--- src/rtl/fetch_unit.sv ---
// fetch_unit: instruction fetch stage feeding the decoder.
// Owns the PC and issues one fetch at a time to instruction memory. It then
// holds the returned instruction until the decoder acknowledges it, and
// resolves the next PC as sequential, B, BR or HLT.
//
// Ports:
//   clk, rst                    clock, synchronous active-high reset
//   imem_req/imem_addr          single-cycle fetch request and its byte address
//   imem_valid/imem_data        memory response strobe and instruction word
//   instruction/instr_valid     held instruction and its valid flag
//   pc_out/pc_plus2             address of held instruction and that address + 2
//   instr_ack                   decoder consumes the held instruction
//   br_en/br_cond/br_offset     conditional PC-relative branch (B)
//   br_reg_en/br_reg_target     register branch (BR)
//   halt_in                     HLT instruction acknowledged
//   flag_z/flag_v/flag_n        condition flags
//   halted                      fetching has stopped until reset
module fetch_unit #(
  parameter logic [15:0] RESET_PC = 16'h0000
) (
  input  logic        clk,
  input  logic        rst,
  output logic        imem_req,
  output logic [15:0] imem_addr,
  input  logic        imem_valid,
  input  logic [15:0] imem_data,
  output logic [15:0] instruction,
  output logic        instr_valid,
  output logic [15:0] pc_out,
  output logic [15:0] pc_plus2,
  input  logic        instr_ack,
  input  logic        br_en,
  input  logic [2:0]  br_cond,
  input  logic [8:0]  br_offset,
  input  logic        br_reg_en,
  input  logic [15:0] br_reg_target,
  input  logic        halt_in,
  input  logic        flag_z,
  input  logic        flag_v,
  input  logic        flag_n,
  output logic        halted
);

  typedef enum logic [1:0] {
    S_FETCH,
    S_WAIT,
    S_HOLD,
    S_HALTED
  } state_e;

  state_e      state_q;
  logic [15:0] pc_q, pc_d;
  logic [15:0] instr_q, pc_out_q, pc_plus2_q;
  logic        instr_valid_q, halted_q;
  logic        cond_met;
  logic [15:0] br_target;

  always_comb begin
    cond_met = 1'b0;
    case (br_cond)
      3'b000:  cond_met = ~flag_z;
      3'b001:  cond_met = flag_z;
      3'b010:  cond_met = ~flag_z & ~flag_n;
      3'b011:  cond_met = flag_n;
      3'b100:  cond_met = flag_z | (~flag_z & ~flag_n);
      3'b101:  cond_met = flag_n | flag_z;
      3'b110:  cond_met = flag_v;
      default: cond_met = 1'b1;
    endcase
  end

  // Word offset sign-extended and scaled to bytes in one concatenation.
  assign br_target = pc_plus2_q + {{6{br_offset[8]}}, br_offset, 1'b0};

  always_comb begin
    pc_d = pc_plus2_q;
    if (halt_in)                  pc_d = pc_q;
    else if (br_reg_en)           pc_d = br_reg_target;
    else if (br_en && cond_met)   pc_d = br_target;
  end

  always_ff @(posedge clk) begin
    if (rst) begin
      state_q       <= S_FETCH;
      pc_q          <= RESET_PC;
      instr_q       <= '0;
      instr_valid_q <= 1'b0;
      halted_q      <= 1'b0;
      pc_out_q      <= RESET_PC;
      pc_plus2_q    <= RESET_PC + 16'd2;
    end else begin
      case (state_q)
        S_FETCH: state_q <= S_WAIT;
        S_WAIT: begin
          if (imem_valid) begin
            instr_q       <= imem_data;
            pc_out_q      <= pc_q;
            pc_plus2_q    <= pc_q + 16'd2;
            instr_valid_q <= 1'b1;
            state_q       <= S_HOLD;
          end
        end
        S_HOLD: begin
          if (instr_ack) begin
            instr_valid_q <= 1'b0;
            pc_q          <= pc_d;
            if (halt_in) begin
              halted_q <= 1'b1;
              state_q  <= S_HALTED;
            end else begin
              state_q  <= S_FETCH;
            end
          end
        end
        default: state_q <= S_HALTED;
      endcase
    end
  end

  // Request is decoded from state; gating with rst keeps it low while reset is held.
  assign imem_req    = (state_q == S_FETCH) & ~rst;
  assign imem_addr   = pc_q;
  assign instruction = instr_q;
  assign instr_valid = instr_valid_q;
  assign pc_out      = pc_out_q;
  assign pc_plus2    = pc_plus2_q;
  assign halted      = halted_q;

endmodule

--- config.mk ---
export PLATFORM = ihp-sg13g2
export DESIGN_NAME = fetch_unit
export DESIGN_NICKNAME = d
export VERILOG_FILES = /design/src/rtl/fetch_unit.sv
export SDC_FILE = /design/constraint.sdc
export NUM_CORES = 1
export LEC_CHECK = 0
export ABC_AREA = 0
export BUFFER_PORTS_ARGS = -buffer_cell sg13g2_buf_2
export CORE_UTILIZATION = 29
export CTS_CLUSTER_DIAMETER = 50
export CTS_CLUSTER_SIZE = 4
export DETAILED_ROUTE_END_ITERATION = 8
export MAX_ROUTING_LAYER = Metal4
export PLACE_DENSITY = 0.5
export SYNTH_ARGS = -nofsm -noshare
export SYNTH_HDL_FRONTEND = slang
export SYNTH_SLANG_ARGS = --single-unit
--- constraint.sdc ---
create_clock -name clk -period 2 [get_ports clk]
set_input_delay 0.1 -clock clk [delete_from_list [all_inputs] [get_ports clk]]
set_output_delay 0.1 -clock clk [all_outputs]
set_load 0.1 [all_outputs]
==> impl_metrics.yaml, run 1 <==
pwr:
  max-vdd-ir-drop_mv: 6.61
  power_density_cells_mw_per_mm2: 410
  total_leakage_power_nw: 1010
detailed_routing:
  detail-route-antenna-nets: 0
  vias: 4055
  via_per_inst: 5.33
  drtPass1Iterations: 4
  drt_iter0_markers: 211
  route.detailed.wl_per_inst_um: 25.5
  routed_wirelength_um: 19400
  drc: 0
synth:
  synthDominantAreaCellType: "dfrbpq_1"
  ys_seq_elements: 67
  synth.cell_area_mm2: 0.00759
  gate_count_of_the_mapped_netlist: 540
  synth_top_flop_cell: "dfrbpq_1"
  synth_comb_area_leader: "simple AND/OR/NAND/NOR gates"
  synth.yosys.seq_area_share_pct: 43.2
  synth_compound_gate_area_share_pct: 14.2
  yosysWarnings: 1
  synth.area.top_cells: "dfrbpq_1, nand2_1, a21oi_1"
  synth.area.mux_share_pct: 1.43
  most_used_standard_cell_by_instance_count_after_synthesis: "nand2_1"
  syn-mean-instance-area_um2: 14.1
  synth_commonest_cells: "nand2_1, dfrbpq_1, a21oi_1, nor2_1, buf_1"
  synth.distinct_cells: 32
  share_of_yosys_cell_area_claimed_by_the_top_area_cell_type_pct: 43.2
  synth-simple-area-share_pct: 27.8
  post_synth_xor_area_fraction_pct: 5.36
cts:
  cts_inserted_buffers: 17
  cts-root-to-sink-buffers: 2
  h-tree-depth: 4
  post_cts_resize_count: 0
  cts_tree: "done"
  post_cts.repair.setup_buffers: 0
  worstSkewPairLatency_ps: 300
  cts.clk_slew.worst_paths_ps: 30
  clkSinkCount: 67
  clock_tree.root_cell: "buf_8"
  postCtsHoldBufs: 17
timing:
  fanout_violations: 1
  post-route-min-period_ps: 1630
  timing.hold.ws_ps: 19.7
  peak_freq_mhz: 615
  setup_total_negative_slack_ps: 0
  fin_skew_ps: 9.68
  setup_viol: 0
  drv_slew: 0
  rsz0062_at_grt: "no"
  period_share_pct: 81.3
  hold_viol: 0
  relative_slew_slack_pct: 84.4
  worstMarginPinSlew_ps: 390
global_routing:
  grt_start_max_net_pins: 17
  use_metal2_pct: 17.0
  overall_fraction_of_global_route_tracks_in_use_pct: 9.41
  grt.metal4_usage_pct: 0
  number_of_global_route_vias_before_repair: 4221
  grt_first_pass_wirelength_um: 29700
  use_metal3_pct: 10.8
  initial_antenna_violation_count: 0
  global_route.peak_usage_layer: "Metal2"
  grt_overflow: 0
die:
  core_area_mm2: 0.0256
  dieWidth_um: 197
  io_pins: 121
  rows: 42
  starting_density_pct: 29.6
  chipHeight_um: 197
  die_area_mm2: 0.0387
  num_tap_cells: 0
finish:
  layout.core_utilization_pct: 39.3
  design.final.nets: 804
  final_layout_size_suffix_gt1_share_pct: 18.7
  antennaDiodeCount: 0
  fin_cells: 761
  syn2layout_area_growth_pct: 32.5
run_status:
  outcome: "finished with violations"
  violations: "max-fanout violations"
place:
  placed_cells: 714
  numPortBuffers: 120
  detailedPlacementHpwl_um: 15800
  gp_congestion: 0.652
setup_path:
  worst_setup_end_kind: "register"
  worstSetupPathType: "reg2reg"
  crit_fanout: 6
  critical_path.startpoint_type: "register"
  arrival_ps: 1780
  cp.required_ps: 2150
flow_run:
  cap_viol_max_count: 0
min_path:
  holdCritPathClass: "in2reg"
## flip-flops by register name (all words and copies together), names as in the netlist
signal	count
imem_addr	16
pc_plus2	15
pc_out	16
state_q	2
instruction	16
halted	1
instr_valid	1
## final timing paths
check	from	slack, ps	endpoint	cells after the start
setup reg to reg	imem_addr[3]$_SDFFE_PP0P_	370	pc_plus2[14]$_SDFFE_PP0P_	8
hold reg to reg	halted$_SDFFE_PP0P_	290	halted$_SDFFE_PP0P_	2
setup / recovery	imem_addr[3]$_SDFFE_PP0P_	370	pc_plus2[14]$_SDFFE_PP0P_	8
hold / removal	instr_ack	20	halted$_SDFFE_PP0P_	3
## layer usage
metal | part of all wire, % | wire, µm
Metal5 | 0 | 0
Metal4 | 1.3 | 244
Metal3 | 46 | 8830
Metal2 | 53 | 10300
## where the power goes
group          total (mW)  internal, mW  switching [mW]
Combinational       0.491         0.156           0.335
Clock                1.73          1.21           0.513
Sequential           1.90          1.87          0.0342
## cells in the final DEF (no fill, tap or decap), types with 4 or more instances in the layout
cell / n
xnor2_1: 20
nand4_1: 8
nand2_1: 106
buf_2: 122
or3_1: 4
and2_1: 6
dfrbpq_1: 67
a21o_1: 6
nor3_1: 21
buf_1: 36
or2_1: 5
a22oi_1: 6
nor4_1: 5
xor2_1: 8
o21ai_1: 30
a221oi_1: 6
nand2b_1: 11
nand3_1: 13
dlygate4sd3_1: 17
inv_1: 36
a21oi_1: 62
tiehi: 67
and3_1: 6
buf_16: 16
mux2_1: 6
nor2b_1: 8
nor2_1: 55
## through the flow
stage	power [mW]	cell area [µm²]	worst slack [ps]
detailed placement	2.39	8960	388
finish	4.12	10100	374
global placement	2.39	8960	426
floorplan	2.26	8070	95.2
CTS	4.15	10100	367
global route	4.26	10100	180
## layout make-up
| type | instances | area (µm²) |
|---|---|---|
| clock buffers | 17 | 749 |
| multi-input cells | 399 | 3700 |
| inverters | 23 | 125 |
| repair buffers | 175 | 1650 |
| flip-flops and latches | 67 | 3280 |
| clock inverters | 13 | 70.8 |
| tie cells | 67 | 486 |
| fillers | 1695 | 15500 |
## kinds of logic (layout without fill, tap and decap cells)
group,count (synthesis),after routing
xor gates and xnor gates,28,28
muxes,6,6
AOI/OAI and AO/OA,111,111
DFF,67,67
other,1,67
buffers and inverters,73,228
and+or+nand+nor,254,254
## worst max-delay path, cell delays in order (launching register included)
cell	delay, ps
dfrbpq_1	250
and4_1	280
nand4_1	240
nor3_2	160
and3_1	210
nand3_1	110
xnor2_1	90
nor2_1	50
nor3_1	100
Note: power is estimated with default switching activity, not from simulation.
==> inputs of run 2 (changes only) <==
--- a/config.mk
+++ b/config.mk
@@ -5,14 +5,14 @@
 export SDC_FILE = /design/constraint.sdc
 export NUM_CORES = 1
 export LEC_CHECK = 0
-export ABC_AREA = 0
+export ABC_AREA = 1
 export BUFFER_PORTS_ARGS = -buffer_cell sg13g2_buf_2
 export CORE_UTILIZATION = 29
 export CTS_CLUSTER_DIAMETER = 50
 export CTS_CLUSTER_SIZE = 4
 export DETAILED_ROUTE_END_ITERATION = 8
 export MAX_ROUTING_LAYER = Metal4
-export PLACE_DENSITY = 0.5
+export PLACE_DENSITY = 0.53
 export SYNTH_ARGS = -nofsm -noshare
 export SYNTH_HDL_FRONTEND = slang
 export SYNTH_SLANG_ARGS = --single-unit
==> constraint.sdc (replaced) <==
create_clock -name clk -period 1.37 [get_ports clk]
set_input_delay 0.0685 -clock clk [delete_from_list [all_inputs] [get_ports clk]]
set_output_delay 0.0685 -clock clk [all_outputs]
set_load 0.1 [all_outputs]
==> run 2 against run 1 <==
Compared with the run above: the flow finishes with violations (max-fanout violations, negative setup slack); worst hold slack better by 10 ps; power is 41% higher; sequential power increased by 44%; cell area grew 1.7%; utilization is 5.2 points higher; count of clock-buffer cells in the layout increased by 1.
==> impl_metrics.yaml, run 2 <==
synth:
  synthDominantAreaCellType: "dfrbpq_1"
  synth.cell_area_mm2: 0.00677
  synth_commonest_cells: "nand2_1, o21ai_1, dfrbpq_1, inv_1, a21oi_1"
  gate_count_of_the_mapped_netlist: 478
  synth.distinct_cells: 25
  most_used_standard_cell_by_instance_count_after_synthesis: "nand2_1"
  share_of_yosys_cell_area_claimed_by_the_top_area_cell_type_pct: 48.5
  synth.area.top_cells: "dfrbpq_1, o21ai_1, nand2_1"
  synth.yosys.seq_area_share_pct: 48.5
  ys_seq_elements: 67
  yosysWarnings: 1
  syn-mean-instance-area_um2: 14.2
  synth_top_flop_cell: "dfrbpq_1"
finish:
  fillCellCount: 1521
  syn2layout_area_growth_pct: 51.2
  design.final.nets: 841
  antennaDiodeCount: 0
  final_design_area_no_fill_mm2: 0.0102
  final_layout_size_suffix_gt1_share_pct: 26.7
  mostFrequentLayoutCells: "buf_2, buf_1, nand2_1, inv_1, o21ai_1"
  fin_cells: 799
  layout.cells.most_common: "buf_2"
setup_path:
  timing.rr.start: "pc_plus2[2]$_SDFFE_PP0P_"
  critical_path.startpoint_type: "register"
  critPathMaxStageDelay_ps: 190
  cp_top_family: "simple AND/OR/NAND/NOR gates"
  worst_setup_path_startpoint: "pc_plus2[2]$_SDFFE_PP0P_"
  critical_path.cell_chain: "nor2_2, o21ai_1, nand2_1, nand2_2, nand2_2, nand2_2, nand2_2, nand2_2, nand2_2, nand2_2, nand2_2, nor2_2, nand2_2, nand2_2, nand3_1, nand3_1, nand3_1, nor2_1, nand3b_1, nand2b_1, a21oi_2"
  worstPathBufferInverterCount: 0
  crit_top_cell: "nand2_2"
  cp.required_ps: 1550
  worst-r2r-cell-count: 21
  worstSetupPathType: "reg2reg"
  worst_setup_end_kind: "register"
  timing.critical_path.to: "imem_addr[15]$_SDFFE_PP0P_"
  crit_fanout: 3
  timing.reg2reg.setup_slack_ps: -310
  timing.critical_path.slowest_stage_cell: "dfrbpq_2"
  crit_cells: 21
  arrival_ps: 1860
  worstReg2RegEnd: "imem_addr[15]$_SDFFE_PP0P_"
detailed_routing:
  metal2_length_um: 10300
  dr_wl_metal4_um: 229
  drt_iter0_markers: 145
  via_per_inst: 4.75
  drc: 0
  vias: 3799
  routed_wirelength_um: 17700
  detail-route-antenna-nets: 0
  route.detailed.wl_per_inst_um: 22.1
  metal3WireLength_um: 7200
  drtPass1Iterations: 4
place:
  numPortBuffers: 120
  post_dp_cell_area_mm2: 0.00891
  gp_congestion: 0.653
  detailedPlacementHpwl_um: 14300
  placed_cells: 734
global_routing:
  grt_start_max_net_pins: 17
  use_metal2_pct: 18.4
  grt_first_pass_wirelength_um: 27500
  overall_fraction_of_global_route_tracks_in_use_pct: 9.61
  grt_overflow: 0
  number_of_global_route_vias_before_repair: 4108
  global_route.peak_usage_layer: "Metal2"
  initial_antenna_violation_count: 0
  grt.metal4_usage_pct: 0
  use_metal3_pct: 10.2
cts:
  worstSkewPairLatency_ps: 300
  clkSinkCount: 67
  clock_tree.root_cell: "buf_8"
  cts-root-to-sink-buffers: 2
  cts.clk_slew.worst_paths_ps: 30
  h-tree-depth: 4
  cts_inserted_buffers: 17
  cts_tree: "done"
run_status:
  violations: "max-fanout violations, negative setup slack"
  outcome: "finished with violations"
timing:
  drv_slew: 0
  setup_ws_post_layout_ps: -313
  rsz0062_at_grt: "yes"
  hold_viol: 0
  peak_freq_mhz: 594
  relative_slew_slack_pct: 91.0
  setup_viol: 12
  post-route-min-period_ps: 1680
  fin_skew_ps: 13.9
  setup_total_negative_slack_ps: -2000
  worstMarginPinSlew_ps: 225
  fanout_violations: 1
  period_share_pct: 123
die:
  core_area_mm2: 0.0230
  chipHeight_um: 188
  starting_density_pct: 29.4
  rows: 40
  die_area_mm2: 0.0353
  dieWidth_um: 188
  io_pins: 121
  num_tap_cells: 0
pwr:
  total_leakage_power_nw: 840
  power_density_cells_mw_per_mm2: 569
  max-vdd-ir-drop_mv: 15.2
flow_run:
  cap_viol_max_count: 0
min_path:
  hold_start: "br_reg_target[11]"
  holdCritPathClass: "in2reg"
==> run 2: power breakdown <==
part           total [mW]  internal (mW)  switching, mW
sequential           2.73           2.71         0.0186
clock                2.54           1.78          0.752
combinational       0.563          0.189          0.373
==> run 2: logic make-up after synthesis <==
group           after synthesis  synth area share (%)
simple gates                177                  22.2
compound gates              119                  16.6
buf+inv                      95                  8.55
flops                        67                  48.5
xor+xnor                     19                  4.08
other cells                   1                 0.107
==> run 2: final cells by class <==
class                   instances  area [µm²]  share of cell area, %
flip-flops and latches         67        3300                   32.2
multi-input cells             315        2940                   28.7
repair buffers                246        2260                   22.1
clock buffers                  18         757                   7.39
tie cells                      67         486                   4.75
inverters                      73         419                   4.10
clock inverters                13        70.8                  0.692
==> run 2: through the flow <==
stage          hold WS (ps)  power (mW)  setup WS, ps  util (%)
3_5_place_dp            247        3.27          -302      38.7
2_1_floorplan           178        3.08          -468         -
5_1_grt                7.40        6.01          -435      44.5
4_1_cts                2.65        5.87          -283      44.1
3_3_place_gp            242        3.26          -269      38.7
6_report               30.2        5.83          -313      44.5
==> run 2: what timing repair did <==
| action | 4_1_cts | 5_1_grt |
|---|---|---|
| hold endpoints to repair | 22 | 1 |
| resized for setup | 2 | 10 |
| gates cloned | 0 | 0 |
| pin swaps | 2 | 11 |
| hold buffers | 22 | 1 |
| setup endpoints to repair | 12 | 16 |
| setup buffers | 6 | 8 |
==> run 2: worst register-to-register path: cells and delay by family, from the launching register on <==
| family | cells | stage delay (ps) |
|---|---|---|
| AOI/OAI and AO/OA | 2 | 180 |
| and+or+nand+nor | 19 | 1210 |
| DFF | 1 | 190 |
==> run 2: worst min path at each step <==
stage,to,slack [ps],cells after the start
floorplan,halted$_SDFFE_PP0P_,180,2
global placement,instruction[14]$_SDFFE_PP0P_,240,3
detailed placement,instruction[4]$_SDFFE_PP0P_,250,3
CTS,imem_addr[12]$_SDFFE_PP0P_,3,3
global route,imem_addr[11]$_SDFFE_PP0P_,7,3
finish,imem_addr[11]$_SDFFE_PP0P_,30,3
==> run 2: routing by layer <==
metal,vias up,share of wire (%)
Metal1,2154,-
Metal2,1611,58
Metal3,34,41
Metal4,0,1.3
Metal5,-,0
==> inputs of run 3 (changes only) <==
--- a/config.mk
+++ b/config.mk
@@ -7,12 +7,14 @@
 export LEC_CHECK = 0
 export ABC_AREA = 1
 export BUFFER_PORTS_ARGS = -buffer_cell sg13g2_buf_2
+export CELL_PAD_IN_SITES_DETAIL_PLACEMENT = 0
+export CELL_PAD_IN_SITES_GLOBAL_PLACEMENT = 1
 export CORE_UTILIZATION = 29
 export CTS_CLUSTER_DIAMETER = 50
 export CTS_CLUSTER_SIZE = 4
 export DETAILED_ROUTE_END_ITERATION = 8
 export MAX_ROUTING_LAYER = Metal4
-export PLACE_DENSITY = 0.53
+export PLACE_DENSITY = 0.66
 export SYNTH_ARGS = -nofsm -noshare
 export SYNTH_HDL_FRONTEND = slang
 export SYNTH_SLANG_ARGS = --single-unit
==> run 3 against run 2 <==
Compared with the run above: the run still ends with max-fanout violations, negative setup slack unresolved; via count is 2.4% higher; count of clock-buffer cells in the layout is 1 higher; routed wire length is 0.51% higher; sequential power hardly changed; flip-flop and latch count stayed put; non-clock buffer count is 1 lower; critical endpoint unchanged; largest cell class unchanged; largest power group unchanged.
==> impl_metrics.yaml, run 3 (synthesis gave the netlist of run 2 again) <==
run_status:
  outcome: "finished with violations"
  violations: "max-fanout violations, negative setup slack"
finish:
  final_design_area_no_fill_mm2: 0.0103
  fillCellCount: 1508
  antennaDiodeCount: 0
  design.final.nets: 840
  layout.cells.most_common: "buf_2"
  mostFrequentLayoutCells: "buf_2, buf_1, nand2_1, inv_1, o21ai_1"
  syn2layout_area_growth_pct: 51.6
  final_layout_size_suffix_gt1_share_pct: 27.0
die:
  dieWidth_um: 188
  chipHeight_um: 188
  starting_density_pct: 29.4
  rows: 40
  core_area_mm2: 0.0230
  num_tap_cells: 0
  die_area_mm2: 0.0353
  io_pins: 121
timing:
  post-route-min-period_ps: 1670
  relative_slew_slack_pct: 91.1
  setup_ws_post_layout_ps: -300
  worstMarginPinSlew_ps: 224
  hold_viol: 0
  fanout_violations: 1
  timing.hold.ws_ps: 17.7
  setup_viol: 12
  peak_freq_mhz: 599
  drv_slew: 0
  fin_skew_ps: 3.91
  setup_total_negative_slack_ps: -2440
  rsz0062_at_grt: "yes"
  period_share_pct: 122
setup_path:
  critical_path.startpoint_type: "register"
  crit_top_cell: "nand2_2"
  worstSetupPathType: "reg2reg"
  arrival_ps: 1840
  critPathMaxStageDelay_ps: 180
  critical_path.cell_chain: "nand2_2, o21ai_1, nand2_1, nand2_2, nand2_2, nand2_2, nand2_2, nand2_2, nand2_2, nand2_2, nand2_2, nor2_2, nand2_2, nand2_2, nand3_1, nand2_1, nand2b_1, nand3_1, nor2_1, nand3b_1, nand2b_1, a21oi_2"
  cp.required_ps: 1540
  worstPathBufferInverterCount: 0
  timing.critical_path.slowest_stage_cell: "dfrbpq_2"
  worst_setup_end_kind: "register"
  worstReg2RegEnd: "imem_addr[15]$_SDFFE_PP0P_"
  cp_top_family: "simple AND/OR/NAND/NOR gates"
  timing.rr.start: "pc_plus2[1]$_SDFFE_PP1P_"
  crit_fanout: 3
  worst-r2r-cell-count: 22
  timing.reg2reg.setup_slack_ps: -300
place:
  gp_congestion: 0.659
  numPortBuffers: 120
  place_worst_setup_slack_ps: -317
  detailedPlacementHpwl_um: 14300
  post_dp_cell_area_mm2: 0.00890
min_path:
  timing.hold.worst_path_depth: 3
  worst_hold_path.endpoint: "imem_addr[11]$_SDFFE_PP0P_"
  hold_start: "br_reg_target[11]"
  holdCritPathClass: "in2reg"
cts:
  cts_tree: "done"
  worstSkewPairLatency_ps: 300
  cts.clk_slew.worst_paths_ps: 30
  h-tree-depth: 4
  clock_tree.root_cell: "buf_8"
  cts_inserted_buffers: 17
  cts-root-to-sink-buffers: 2
  clkSinkCount: 67
global_routing:
  overall_fraction_of_global_route_tracks_in_use_pct: 9.67
  grt_start_max_net_pins: 17
  grt_overflow: 0
  initial_antenna_violation_count: 0
  grt_first_pass_wirelength_um: 27700
  number_of_global_route_vias_before_repair: 4218
detailed_routing:
  metal2_length_um: 9950
  drc: 0
  routed_wirelength_um: 17800
  detail-route-antenna-nets: 0
  metal3WireLength_um: 7460
  via_per_inst: 4.87
  dr_wl_metal4_um: 363
  route.detailed.wl_per_inst_um: 22.3
  drtPass1Iterations: 4
  vias: 3889
  drt_iter0_markers: 199
pwr:
  power_density_cells_mw_per_mm2: 569
  max-vdd-ir-drop_mv: 11.5
  total_leakage_power_nw: 843
  power_mw: 5.84
flow_run:
  cap_viol_max_count: 0
## run 3: cell count changes in the layout (fill, tap and decap cells not counted), sizes merged
cell | previous run | this run
buf | 241 | 242
dlygate4sd3 | 23 | 22
## run 3: area by class of cell
class,count,area (µm²),area share (%)
sequential,67,3300,32.2
multi-input combinational,315,2950,28.8
timing repair buffer,245,2270,22.1
clock buffer,19,764,7.45
tie,67,486,4.74
inverter,73,421,4.10
clock inverter,13,70.8,0.690
## run 3: routing by layer
| metal | up-vias | part of all wire (%) | GRT usage, % |
|---|---|---|---|
| Metal5 | - | 0 | - |
| Metal4 | 0 | 2.0 | 0.0883 |
| Metal3 | 58 | 42 | 10.9 |
| Metal2 | 1673 | 56 | 17.6 |
| Metal1 | 2158 | - | - |
## run 3: how the worst max path moves through the flow
| stage | slack (ps) | end | cells after the start | startpoint |
|---|---|---|---|---|
| 6_report | -300 | imem_addr[15]$_SDFFE_PP0P_ | 22 | pc_plus2[1]$_SDFFE_PP1P_ |
| 4_1_cts | -290 | imem_addr[15]$_SDFFE_PP0P_ | 21 | pc_plus2[1]$_SDFFE_PP1P_ |
| 5_1_grt | -500 | imem_addr[15]$_SDFFE_PP0P_ | 21 | pc_plus2[1]$_SDFFE_PP1P_ |
| 2_1_floorplan | -470 | pc_plus2[15]$_SDFFE_PP0P_ | 27 | imem_addr[2]$_SDFFE_PP0P_ |
| 3_5_place_dp | -320 | imem_addr[15]$_SDFFE_PP0P_ | 22 | pc_plus2[2]$_SDFFE_PP0P_ |
| 3_3_place_gp | -280 | imem_addr[15]$_SDFFE_PP0P_ | 21 | pc_plus2[2]$_SDFFE_PP0P_ |
## run 3: through the flow
step	util (%)	cells
after floorplan	-	544
after global placement	38.7	734
after detailed placement	38.7	734
after CTS	44.2	793
after global routing	44.6	799
final	44.6	799
## run 3: worst register-to-register path: stages, from the launching register on
cell	delay, ps
dfrbpq_2	180
nand2_2	50
o21ai_1	120
nand2_1	90
nand2_2	50
nand2_2	50
nand2_2	40
nand2_2	40
nand2_2	40
nand2_2	50
nand2_2	40
nand2_2	70
nor2_2	70
nand2_2	50
nand2_2	40
nand3_1	100
nand2_1	80
nand2b_1	70
nand3_1	50
nor2_1	40
nand3b_1	110
nand2b_1	70
a21oi_2	50
## run 3: power by group
group          total [mW]  internal, mW  switching, mW
Combinational       0.557         0.184          0.372
Clock                2.55          1.79          0.762
Sequential           2.73          2.71         0.0190
## run 3: what timing repair did
item | in CTS | in global routing
setup buffers | 8 | 10
resized for setup | 7 | 13
pin swaps | 4 | 9
hold endpoints to repair | 21 | 0
hold buffers | 22 | 0
endpoints found under the setup margin | 12 | 35
cloned | 0 | 0
